### src/rtl/program_loader.sv
// Serial program loader: receives a 16-bit word count followed by little-endian
// instruction bytes and writes each assembled word into instruction memory.
module program_loader #(
  parameter int PC_SIZE = 10,
  parameter int PC_STEP = 4
) (
  input  logic               clock,
  input  logic               reset,
  input  logic               start,
  input  logic [7:0]         byte_in,
  input  logic               byte_valid,
  output logic               byte_ready,
  output logic               rw,
  output logic [PC_SIZE-1:0] PC_write,
  output logic [31:0]        instruction_in,
  output logic               reset_IF_memory,
  output logic               core_reset,
  output logic               done,
  output logic               error
);

  localparam int CAP = (2 ** PC_SIZE) / PC_STEP;
  localparam logic [PC_SIZE-1:0] STEP = PC_SIZE'(PC_STEP);

  typedef enum logic [2:0] {
    IDLE, CLEAR, LEN0, LEN1, DATA, WRITE, DONE, ERR
  } state_t;

  state_t      state, next_state;
  logic [7:0]  len_lo;
  logic [15:0] word_total;
  logic [15:0] word_count;
  logic [1:0]  byte_count;
  logic        xfer;
  logic [15:0] len_next;

  assign xfer     = byte_valid && byte_ready;
  assign len_next = {byte_in, len_lo};

  always_ff @(posedge clock or posedge reset) begin
    if (reset) state <= IDLE;
    else       state <= next_state;
  end

  always_comb begin
    next_state = state;
    case (state)
      IDLE, DONE, ERR: if (start) next_state = CLEAR;
      CLEAR:           next_state = LEN0;
      LEN0:            if (xfer) next_state = LEN1;
      LEN1: begin
        if (xfer) begin
          if (len_next == 16'd0)                next_state = DONE;
          else if ({16'd0, len_next} > 32'(CAP)) next_state = ERR;
          else                                  next_state = DATA;
        end
      end
      DATA:  if (xfer && byte_count == 2'd3) next_state = WRITE;
      WRITE: begin
        if (word_count + 16'd1 == word_total) next_state = DONE;
        else                                  next_state = DATA;
      end
      default: next_state = IDLE;
    endcase
  end

  always_comb begin
    byte_ready      = (state == LEN0) || (state == LEN1) || (state == DATA);
    rw              = (state == WRITE);
    reset_IF_memory = (state == CLEAR);
    core_reset      = (state != DONE);
    done            = (state == DONE);
    error           = (state == ERR);
  end

  // Bytes shift in from the top so the first byte ends up in [7:0] after four transfers.
  always_ff @(posedge clock or posedge reset) begin
    if (reset) begin
      PC_write       <= '0;
      instruction_in <= '0;
      len_lo         <= '0;
      word_total     <= '0;
      word_count     <= '0;
      byte_count     <= '0;
    end else begin
      case (state)
        IDLE, DONE, ERR: begin
          if (start) begin
            PC_write   <= '0;
            word_count <= '0;
            byte_count <= '0;
          end
        end
        LEN0: if (xfer) len_lo <= byte_in;
        LEN1: if (xfer) word_total <= len_next;
        DATA: begin
          if (xfer) begin
            instruction_in <= {byte_in, instruction_in[31:8]};
            byte_count     <= byte_count + 2'd1;
          end
        end
        WRITE: begin
          PC_write   <= PC_write + STEP;
          word_count <= word_count + 16'd1;
        end
        default: ;
      endcase
    end
  end

endmodule

### config.mk
export PLATFORM = ihp-sg13g2
export DESIGN_NAME = program_loader
export DESIGN_NICKNAME = d
export VERILOG_FILES = /design/src/rtl/program_loader.sv
export SDC_FILE = /design/constraint.sdc
export NUM_CORES = 1
export LEC_CHECK = 0
export ABC_AREA = 1
export BUFFER_PORTS_ARGS = -buffer_cell sg13g2_buf_4
export CAP_MARGIN = 15
export CORE_ASPECT_RATIO = 0.7
export CORE_MARGIN = 20
export CORE_UTILIZATION = 51
export CTS_CLUSTER_SIZE = 4
export DETAILED_ROUTE_END_ITERATION = 8
export GPL_ROUTABILITY_DRIVEN = 0
export PLACE_DENSITY = 0.77
export SYNTH_ARGS = -nofsm -noshare
export SYNTH_HDL_FRONTEND = slang
export SYNTH_SLANG_ARGS = --single-unit
### constraint.sdc
create_clock -name clock -period 2 [get_ports clock]
set_input_delay 0.3 -clock clock [delete_from_list [all_inputs] [get_ports clock]]
set_output_delay 0.3 -clock clock [all_outputs]
set_load 0.1 [all_outputs]
# After elaboration in Yosys (flattened, before gate mapping)
# Cells that the tools add are included.
classes:
  addsub: 3
  order_cmp: 1
  n_eq_ne: 15
  n_mux: 15
  reduce_logical: 15
ops:
  columns: ["cell", "count"]
  rows:
  - ["case mux 16 bit (2 select lines)", 1]
  - ["case mux 10 bit (2 select lines)", 1]
  - ["case mux 3 bit (6 select lines)", 1]
  - ["adder 16 x 1 -> 16 bit, second input constant", 1]
  - ["equality test 16 bit", 1]
  - ["> comparator 16 x 9 -> 1 bit, second input constant", 1]
  - ["logical NOT 16 bit", 1]
  - ["2-to-1 mux 16 bit", 1]
  - ["equality test 3 bit, second input constant", 4]
  - ["2-to-1 mux 3 bit", 4]
  - ["adder 10 x 3 -> 10 bit, second input constant", 1]
  - ["2-to-1 mux 10 bit", 1]
  - ["2-to-1 mux 2 bit", 5]
  - ["!= test 2 bit, second input constant", 5]
  - ["AND reduction 2 bit", 4]
  - ["equality test 3 x 2 -> 1 bit, second input constant", 2]
  - ["case mux 2 bit (2 select lines)", 1]
  - ["AND reduction 4 bit", 1]
  - ["nonzero test 2 bit", 2]
  - ["equality test 3 x 1 -> 1 bit, second input constant", 1]
  - ["logical NOT 3 bit", 1]
  - ["!= test 3 bit, second input constant", 1]
  - ["AND reduction 3 bit", 1]
  - ["OR reduction 3 bit", 1]
  - ["4 further kinds", 6]
word_totals:
  register_bits: 87
  inputBits: 12
  output_inout_bits: 48
  wordCells: 56

# Longest topological paths before layout
# Gate-level depths: netlist of the first run.
depth:
  word_depth: 7
  mapped_depth: 19
  ltp_nobuf: 18

# Worst setup path before layout of the first run
# No wires, ideal clock.
synth_path:
  path_kind: "register to output"
  startpoint: "reg state[2]"
  endpoint: "out core_reset"
  arrival_time_ps: 2025
  required_time_ps: 1700
  slack_ps: -325
  stages_incl_launch_ff: 4
  path_buffers: 0
  path_cell_list: "dfrbpq_1 -> inv_1 -> nor3_1 -> inv_1"
synth_between:
  elab_chain_cells: 1
synth_rtl:
  columns: ["element", "line_no", "source"]
  rows:
  - ["from (decl)", "29", "state_t state, next_state;"]
  - ["from (signal assigned)", "42", "else state <= next_state;"]
  - ["!= test 3 bit", "71", "core_reset = (state != DONE);"]
  - ["to (decl)", "17", "output logic core_reset,"]
# Every way passes these cells.

# Worst setup path after layout of the first run
layout_path:
  startpoint: "reg word_count[1]"
  endpoint: "reg state[1]"
layout_between:
  elab_chain_cells: 4
layout_rtl:
  columns: ["element", "line_no", "source"]
  rows:
  - ["from (decl)", "32", "logic [15:0] word_count;"]
  - ["from (signal assigned)", "104", "word_count <= word_count + 16'd1;"]
  - ["adder 16 x 1 -> 16 bit", "60", "if (word_count + 16'd1 == word_total) next_state = DONE;"]
  - ["equality test 16 bit", "60", null]
  - ["2-to-1 mux 2 bit", "60", null]
  - ["case mux 3 bit (6 select lines)", "47", "case (state)"]
# Every way passes these cells.
# A chain may end at the register's enable or synchronous reset.

==> reports/metrics.cfg, run 1 <==
[synthesis]
syn_inst=420
ys_ff_latch=85
synth_warnings=1
yosysUniqueCellTypes=21
netlist_area_um2=7181
syn_avg_cell_area_um2=17.10
synth_top_flop_cell=dfrbpq_1
seq_area_frac_synth_pct=57.98

[finish]
syn_to_final_growth_pct=25.11
fill_cells=632
final_area_um2=8985
drive_gt1_share_pct=15.72
final_common_cell=nand2_1
instances_no_fill=528
mostFrequentLayoutCells=91 x nand2_1, 84 x dfrbpq_1, 58 x inv_1
antennaDiodeCount=0
nets=531

[cts]
h-tree-depth=4
cts_num_sinks=85
clock_path_buffers=2
root_buffer=buf_8
clkTransAtPathRegs_ns=0.03
cts_buffers=17
clkLatencyLatePin_ns=0.30
cts_hold_buf=0
cts_tree=built

[timing]
maxSlewHeadroom_pct=82.81
finalHoldViolCount=0
slew_violations=0
fin_tns_setup_ns=0
drv_fanout=1
fin_crit_sh_pct=92.15
fin_hold_ws_ns=0.2305
period_minus_slack_ns=1.843
grt_setup_unrepaired=no
tightest_slew_ns=0.4310
fin_skew_ns=0.02092
max_freq_mhz=542.6
setup_viol=0

[global_routing]
grt_pass1_wl_um=20650
antenna_found_initial=0
track_usage_pct=7.063
grt_pass1_vias=3257
grt_max_degree=17
grt-ovfl-total=0

[route]
wl_metal3_um=6288
avgViaCountPerCell=5.839
highest_layer=Metal5
dr.first_iter.drc_count=161
final_antenna_net_count=0
drc=0
wl_metal2_um=6779
vias=3083
dr_wl_metal4_um=124
wl_um=13200
drt-pass1-iter-count=4
wl_per_cell_um=25.00

[floorplan]
ios=60
n_tap_cell=0
coreArea_um2=13380
num_rows=25
start_util_pct=53.67
dieArea_um2=25330
die_h_um=139.3
die_w_um=181.8

[worst_setup_path]
r2r_setup_slack_ns=0.16
cp_max_fo=6
worst_ep_required_time_ns=2.18
r2r_cells=10
end_kind=flip-flop
worstPathCellList=nand3_1 > nor3_2 > nand4_1 > nor3_2 > nand3_1 > nor3_2 > xnor2_1 > xor2_1 > nand3_1 > a21oi_1
r2r_end=state[1]$_DFFE_PP0P_
cp-start-kind=flip-flop
cpPeakStageDelay_ns=0.24
reg2reg_from=word_count[1]$_DFFE_PP0P_
cp_slowest_cell=dfrbpq_1
crit_type=flip-flop to flip-flop
worstPathArrival_ns=2.02

[outcome]
violations=fanout limit
run_status=finished, violations left

[min_path]
worstHoldEndpoint=instruction_in[26]$_DFFE_PP0P_
min_path_type=primary input to flip-flop
hp-start=byte_in[2]
min_path_cells=3

[pwr]
p_total_uw=7241
switching_share_pct=32.29
leakagePower_uw=0.3437
combPwrFrac_pct=30.0
pwr-share-clk_pct=24.3
cellPowerDensity_nw_per_um2=805.9
intPower_uw=4903
ir_worst_vdd_mv=13.54
power.switching_uw=2338
seqPwrFrac_pct=45.8

[place]
port_buffers=57
dp_hpwl_um=10160
dp.cells=498
post_dp_cell_area_um2=8159

[flow_run]
drv_cap=0

==> worst max-delay path by stage <==
| stage | startpoint | end | slack (ns) | depth (start not counted) |
|---|---|---|---|---|
| floorplan | reset | PC_write[2]$_DFFE_PP0P_ | 0.02 | 1 |
| global placement | word_count[0]$_DFFE_PP0P_ | state[1]$_DFFE_PP0P_ | 0.27 | 10 |
| detailed placement | word_count[0]$_DFFE_PP0P_ | state[1]$_DFFE_PP0P_ | 0.16 | 10 |
| CTS | word_count[0]$_DFFE_PP0P_ | state[1]$_DFFE_PP0P_ | 0.15 | 10 |
| global route | word_count[1]$_DFFE_PP0P_ | state[1]$_DFFE_PP0P_ | 0.003 | 10 |
| finish | word_count[1]$_DFFE_PP0P_ | state[1]$_DFFE_PP0P_ | 0.16 | 10 |
==> critical path: cells and delay by family, from the launching register on <==
family	cells	cell delay [ns]
XOR/XNOR	2	0.33
AO/OA/AOI/OAI	1	0.07
AND/OR/NAND/NOR	7	1.08
flip-flops	1	0.24
==> logic make-up after synthesis <==
| logic type | Yosys count | synth area share (%) |
|---|---|---|
| simple gates | 162 | 18.04 |
| mux | 28 | 7.074 |
| buf+inv | 63 | 5.407 |
| xor+xnor | 15 | 3.032 |
| other cells | 1 | 0.1011 |
| compound gates | 66 | 8.362 |
| flops | 85 | 57.98 |
==> cell type report <==
cell class	instances	area, um^2	share of cell area (%)
clock inverters	11	59.88	0.6664
multi-input cells	271	2629	29.26
inverters	47	255.8	2.847
flip-flops and latches	85	4166	46.37
tie cells	2	14.52	0.1616
clock buffers	17	749.3	8.340
repair buffers	95	1110	12.36
==> power groups by stage <==
stage / registers, uW / clock network [uW] / logic [uW]
after floorplan: 3950 / 0 / 924
after global placement: 3310 / 0 / 2130
after detailed placement: 3330 / 0 / 2170
after CTS: 3320 / 1770 / 2180
after global routing: 3360 / 1830 / 2310
final: 3310 / 1760 / 2170
==> metal layers <==
layer | vias to the layer above | track usage (%)
Metal1 | 1644 | -
Metal2 | 1405 | 16.63
Metal3 | 30 | 12.10
Metal4 | 4 | 0.05357
Metal5 | - | 0
==> repair_timing <==
action / CTS / global route
resized for setup: 0 / 1
setup endpoints to repair: 0 / 1
setup buffers: 0 / 2
==> synthesized netlist by cell type (all sizes together) (3+ instances only) <==
| master | number | share of area [%] |
|---|---|---|
| buf | 16 | 1.8 |
| mux2 | 28 | 7.1 |
| dfrbpq | 85 | 58 |
| nor4 | 3 | 0.45 |
| o21ai | 52 | 6.6 |
| xnor2 | 10 | 2.0 |
| nand2b | 7 | 0.88 |
| inv | 47 | 3.6 |
| nand4 | 3 | 0.45 |
| nand3 | 21 | 2.7 |
| a21oi | 13 | 1.6 |
| nor2 | 25 | 2.5 |
| nor3 | 10 | 1.6 |
| xor2 | 5 | 1.0 |
| nand2 | 91 | 9.2 |
==> flip-flops by register name, summed over array words and instances (netlist names) <==
name,count
instruction_in,32
PC_write,8
word_count,16
byte_count,2
word_total,16
len_lo,8
state,3
==> metrics by stage <==
stage	utilization [%]	worst slack (ns)
global route	67.15	0.003044
CTS	67.02	0.1457
global placement	60.98	0.2749
finish	67.15	0.1569
detailed placement	60.98	0.1598
floorplan	-	0.02076
Power figures use the tool's default switching activity.
==> run 2, diff against run 1 <==
ABC_CLOCK_PERIOD_IN_PS = 2000   (was not set)
BUFFER_PORTS_ARGS = not set   (was -buffer_cell sg13g2_buf_4)
CORE_UTILIZATION = 55   (was 51)
DONT_BUFFER_PORTS = 1   (was not set)
==> reports/metrics.cfg, run 2 (synthesized netlist as in run 1, its figures left out) <==
[worst_setup_path]
cp-start-kind=flip-flop
cp_slowest_cell=dfrbpq_2
crit_top_cell=nand3_1
worstPathArrival_ns=2.10  ; +0.08 ns
worst_ep_required_time_ns=2.20  ; +0.02 ns
reg2reg_from=word_count[0]$_DFFE_PP0P_
crit_family=simple AND/OR/NAND/NOR gates
end_kind=flip-flop
worstPathCellList=nand3_1 > nor3_2 > nand4_1 > nor3_2 > nand3_1 > nor3_2 > nand3_1 > nand2_1 > nand2_1 > nand2_1 > nand3_1 > a21oi_1
cpPeakStageDelay_ns=0.24  ; about the same
cp-startpoint=word_count[0]$_DFFE_PP0P_
cp_max_fo=8  ; +2
crit_type=flip-flop to flip-flop
worst-path-buf-inv=0  ; unchanged

[finish]
mostFrequentLayoutCells=90 x nand2_1, 83 x dfrbpq_1, 58 x inv_1
final_common_cell=nand2_1
nets=489  ; -7.9%
top_regs=instruction_in: 32 flops, word_count: 16 flops, word_total: 16 flops
drive_gt1_share_pct=5.144  ; -11 points
fill_cells=590  ; -6.6%
syn_to_final_growth_pct=10.13
postLayoutCoreUtil_pct=63.95  ; -3.2 points
largest_register_ffs=32  ; unchanged
antennaDiodeCount=0  ; unchanged
top_register=instruction_in

[outcome]
run_status=finished, violations left
violations=fanout limit

[route]
drc=0  ; unchanged
dr.first_iter.drc_count=107  ; -34%
wl_per_cell_um=25.55  ; +2.2%
final_antenna_net_count=0  ; unchanged
avgViaCountPerCell=6.163  ; +5.5%
wl_um=12420  ; -5.9%
drt-pass1-iter-count=4  ; unchanged
vias=2995  ; -2.9%

[floorplan]
n_tap_cell=0  ; unchanged
dieArea_um2=23940  ; -5.5%
die_h_um=135.6  ; -2.6%
start_util_pct=58.07  ; +4.4 points
die_w_um=176.6  ; -2.9%
num_rows=24  ; -4.0%
coreArea_um2=12370  ; -7.6%
ios=60  ; unchanged

[global_routing]
grt_pass1_vias=3059  ; -6.1%
grt-ovfl-total=0  ; unchanged
grt_pass1_wl_um=19360  ; -6.2%
grt_max_degree=17  ; unchanged
antenna_found_initial=0  ; unchanged
track_usage_pct=7.175  ; +0.11 points

[min_path]
min_path_type=primary input to flip-flop
hp-start=byte_valid

[place]
dp_hpwl_um=9720  ; -4.3%
port_buffers=0  ; -100%

[flow_run]
drv_cap=0  ; unchanged

[timing]
maxSlewHeadroom_pct=80.48  ; -2.3 points
slew_violations=0  ; unchanged
period_minus_slack_ns=1.900  ; +0.05709 ns
finalHoldViolCount=0  ; unchanged
drv_fanout=1  ; unchanged
fin_skew_ns=0.005007  ; -0.01592 ns
max_freq_mhz=526.3  ; -3.0%
fin_crit_sh_pct=95.01  ; +2.9 points
setup_viol=0  ; unchanged
fin_tns_setup_ns=0  ; unchanged
tightest_slew_ns=0.4894  ; +0.05841 ns

[cts]
root_buffer=buf_4
cts_buffers=17  ; unchanged
clkLatencyLatePin_ns=0.33  ; +0.03 ns
clkTransAtPathRegs_ns=0.03  ; about the same
clock_path_buffers=2  ; unchanged
cts_num_sinks=85  ; unchanged
h-tree-depth=4  ; unchanged
cts_tree=built

[pwr]
leakagePower_uw=0.3255  ; -5.3%
cellPowerDensity_nw_per_um2=789.6  ; -2.0%
ir_worst_vdd_mv=13.58  ; +0.35%

## run 2: cell count changes in the layout (fill, tap and decap cells not counted)
cell      change
dfrbpq_1      -1
buf_4        -56
dfrbpq_2      +1
nand2_2       +1
buf_16       -16
nand2_1       -1
buf_2         -3
buf_1        +18
buf_8        +15
## run 2: layout make-up
class	instances	area [um^2]	share of cell area (%)
clock buffers	17	391.9	4.955
clock inverters	11	59.88	0.7571
inverters	47	255.8	3.235
multi-input cells	271	2633	33.29
flip-flops and latches	85	4168	52.70
tie cells	2	14.52	0.1835
repair buffers	53	386.5	4.886
## run 2: per-stage QoR
| stage | hold slack (ns) | cells | area [um^2] | total power, uW | setup WS, ns |
|---|---|---|---|---|---|
| CTS | 0.09062 | 477 | 7836 | 6261 | 0.09691 |
| global route | 0.08902 | 486 | 7909 | 6491 | -0.08836 |
| global placement | 0.2809 | 449 | 7385 | 5150 | 0.2485 |
| floorplan | 0.2679 | 421 | 7196 | 4877 | 0.02076 |
| finish | 0.1026 | 486 | 7909 | 6245 | 0.09982 |
| detailed placement | 0.2984 | 449 | 7385 | 5209 | 0.1002 |
## run 2: layer usage
layer	GRT usage, %	vias to the layer above	wire length [um]
Metal1	-	1553	-
Metal2	16.86	1400	6346
Metal3	12.32	42	5854
Metal4	0.09827	0	218
Metal5	0	-	0
## run 2: what timing repair did
| item | in CTS | in global routing |
|---|---|---|
| gates resized for setup | 0 | 3 |
| setup buffers | 0 | 9 |
| setup endpoints to repair | 0 | 1 |
| hold buffers | 0 | 0 |
## run 2: power by group
group	internal [uW]	switching [uW]	total [uW]
logic	413	815	1230
clock network	619	440	1060
registers	3030	924	3960
## run 2: path summary, 6_finish.rpt
kind | end | slack (ns) | cells past startpoint
worst max register to register | state[1]$_DFFE_PP0P_ | 0.1 | 12
worst min register to register | word_count[8]$_DFFE_PP0P_ | 0.31 | 2
worst max-delay path | state[1]$_DFFE_PP0P_ | 0.1 | 12
min in group asynchronous | word_total[3]$_DFFE_PP0P_ | 0.39 | 2
max in group asynchronous | word_total[6]$_DFFE_PP0P_ | 1.16 | 4
worst min-delay path | len_lo[7]$_DFFE_PP0P_ | 0.10 | 2
## run 2: worst reg2reg max path, stage by stage (launching register included)
cell,delay [ns]
dfrbpq_2,0.24
nand3_1,0.17
nor3_2,0.17
nand4_1,0.20
nor3_2,0.16
nand3_1,0.17
nor3_2,0.17
nand3_1,0.15
nand2_1,0.08
nand2_1,0.06
nand2_1,0.04
nand3_1,0.09
a21oi_1,0.08
==> run 3, diff against run 2 <==
CORE_MARGIN = not set   (was 20)
GPL_ROUTABILITY_DRIVEN = not set   (was 0)
==> reports/metrics.cfg, run 3 (synthesized netlist as in run 1, its figures left out) <==
[outcome]
run_status=finished, violations left
violations=fanout limit

[timing]
slew_violations=0  ; unchanged
fin_skew_ns=0.007027  ; +0.002019 ns
finalHoldViolCount=0  ; unchanged
period_minus_slack_ns=1.986  ; +0.08616 ns
fin_tns_setup_ns=0  ; unchanged
drv_fanout=1  ; unchanged
grt_setup_unrepaired=yes
fin_crit_sh_pct=99.32  ; +4.3 points
max_freq_mhz=503.4  ; -4.3%
fin_hold_ws_ns=0.1242  ; +0.02161 ns
maxSlewHeadroom_pct=80.71  ; +0.23 points
tightest_slew_ns=0.4836  ; -0.005789 ns
setup_viol=0  ; unchanged

[floorplan]
die_w_um=171.6  ; -2.8%
start_util_pct=58.27  ; +0.21 points
ios=60  ; unchanged
die_h_um=130.6  ; -3.7%
dieArea_um2=22410  ; -6.4%
coreArea_um2=12320  ; -0.35%
n_tap_cell=0  ; unchanged
num_rows=24  ; unchanged

[route]
drc=0  ; unchanged
drt-pass1-iter-count=4  ; unchanged
wl_um=12370  ; -0.40%
dr_wl_metal4_um=318  ; +46%
wl_metal2_um=6505  ; +2.5%
highest_layer=Metal4
final_antenna_net_count=0  ; unchanged
wl_per_cell_um=24.89  ; -2.6%
vias=3025  ; +1.0%
dr.first_iter.drc_count=188  ; +76%
avgViaCountPerCell=6.087  ; -1.2%
wl_metal3_um=5545  ; -5.3%

[worst_setup_path]
worstPathCellList=nand3_1 > nor3_2 > nand4_1 > nor3_2 > nand3_1 > buf_1 > nor2_1 > nand2_1 > nand2_1 > xnor2_1 > nor2b_1 > nand3_1 > a21oi_1
cpPeakStageDelay_ns=0.24  ; about the same
cp_max_fo=4  ; -4
cp_slowest_cell=nand3_1
cp-start-kind=flip-flop
worst_ep_required_time_ns=2.21  ; about the same
worst-path-buf-inv=1  ; +1
end_kind=flip-flop
crit_family=simple AND/OR/NAND/NOR gates
crit_top_cell=nand3_1
worstPathArrival_ns=2.19  ; +0.09 ns
crit_type=flip-flop to flip-flop

[min_path]
min_path_type=primary input to flip-flop

[global_routing]
antenna_found_initial=0  ; unchanged
grt_pass1_wl_um=19430  ; +0.37%
grt-ovfl-total=0  ; unchanged
track_usage_pct=7.627  ; +0.45 points
grt_pass1_vias=2976  ; -2.7%
grt_max_degree=17  ; unchanged

[finish]
top_regs=instruction_in: 32 flops, word_count: 16 flops, word_total: 16 flops
syn_to_final_growth_pct=11.47
drive_gt1_share_pct=5.433  ; +0.29 points
antennaDiodeCount=0  ; unchanged
mostFrequentLayoutCells=91 x nand2_1, 82 x dfrbpq_1, 61 x buf_1
nets=500  ; +2.2%
largest_register_ffs=32  ; unchanged
final_common_cell=nand2_1
top_register=instruction_in

[cts]
root_buffer=buf_4
clock_path_buffers=2  ; unchanged
clkTransAtPathRegs_ns=0.04  ; about the same
clkLatencyLatePin_ns=0.33  ; about the same
cts_buffers=17  ; unchanged
cts_tree=built
h-tree-depth=4  ; unchanged
cts_hold_buf=0  ; unchanged
cts_num_sinks=85  ; unchanged

[place]
dp_hpwl_um=9436  ; -2.9%
port_buffers=0  ; unchanged
globalplace.congestion=0.4915

[pwr]
cellPowerDensity_nw_per_um2=782.5  ; -0.90%
ir_worst_vdd_mv=8.841  ; -35%
leakagePower_uw=0.3166  ; -2.7%

[flow_run]
drv_cap=0  ; unchanged

run 3: timing repair:
item / 4_1_cts / 5_1_grt
gates resized for setup: 0 / 3
setup buffers: 0 / 15
setup endpoints to repair: 0 / 1
run 3: per-stage QoR:
stage	cells	util [%]	setup slack [ns]	total power (uW)	instance area (um^2)
6_report	497	64.96	0.01365	6264	8005
5_1_grt	497	64.96	-0.1434	6531	8005
4_1_cts	482	64.03	0.05599	6263	7891
3_5_place_dp	454	60.37	0.06895	5212	7439
3_3_place_gp	454	60.37	0.2416	5155	7439
2_1_floorplan	421	-	0.02076	4877	7196
run 3: routing by layer:
layer / track usage (%) / vias to the layer above
Metal3: 12.64 / 56
Metal2: 18.35 / 1389
Metal5: 0 / -
Metal4: 0 / 0
Metal1: - / 1580
run 3: area by class of cell:
type	count	area, um^2
fill	587	4318
sequential	85	4169
multi-input combinational	271	2629
timing repair buffer	64	484.4
clock buffer	17	391.9
inverter	47	255.8
clock inverter	11	59.88
tie	2	14.52
run 3: worst paths after layout:
kind / from / endpoint / slack (ns) / cells past startpoint
min reg2reg: word_total[13]$_DFFE_PP0P_ / word_total[13]$_DFFE_PP0P_ / 0.30 / 2
max in group asynchronous: reset / instruction_in[25]$_DFFE_PP0P_ / 1.23 / 3
min in group asynchronous: reset / byte_count[0]$_DFFE_PP0P_ / 0.21 / 1
max reg2reg: word_count[0]$_DFFE_PP0P_ / state[1]$_DFFE_PP0P_ / 0.01 / 13
max: word_count[0]$_DFFE_PP0P_ / state[1]$_DFFE_PP0P_ / 0.01 / 13
min: byte_in[5] / instruction_in[29]$_DFFE_PP0P_ / 0.12 / 2
run 3: power breakdown:
part           internal (uW)  total (uW)  switching, uW
registers               3040        3940            909
clock network            619        1060            437
logic                    433        1260            830
run 3: worst reg2reg max path: stages, from the launching register on:
cell and delay, ns:
dfrbpq_2 0.20, nand3_1 0.17, nor3_2 0.17, nand4_1 0.16, nor3_2 0.19, nand3_1 0.24
buf_1 0.13, nor2_1 0.06, nand2_1 0.05, nand2_1 0.06, xnor2_1 0.09, nor2b_1 0.14
nand3_1 0.12, a21oi_1 0.10
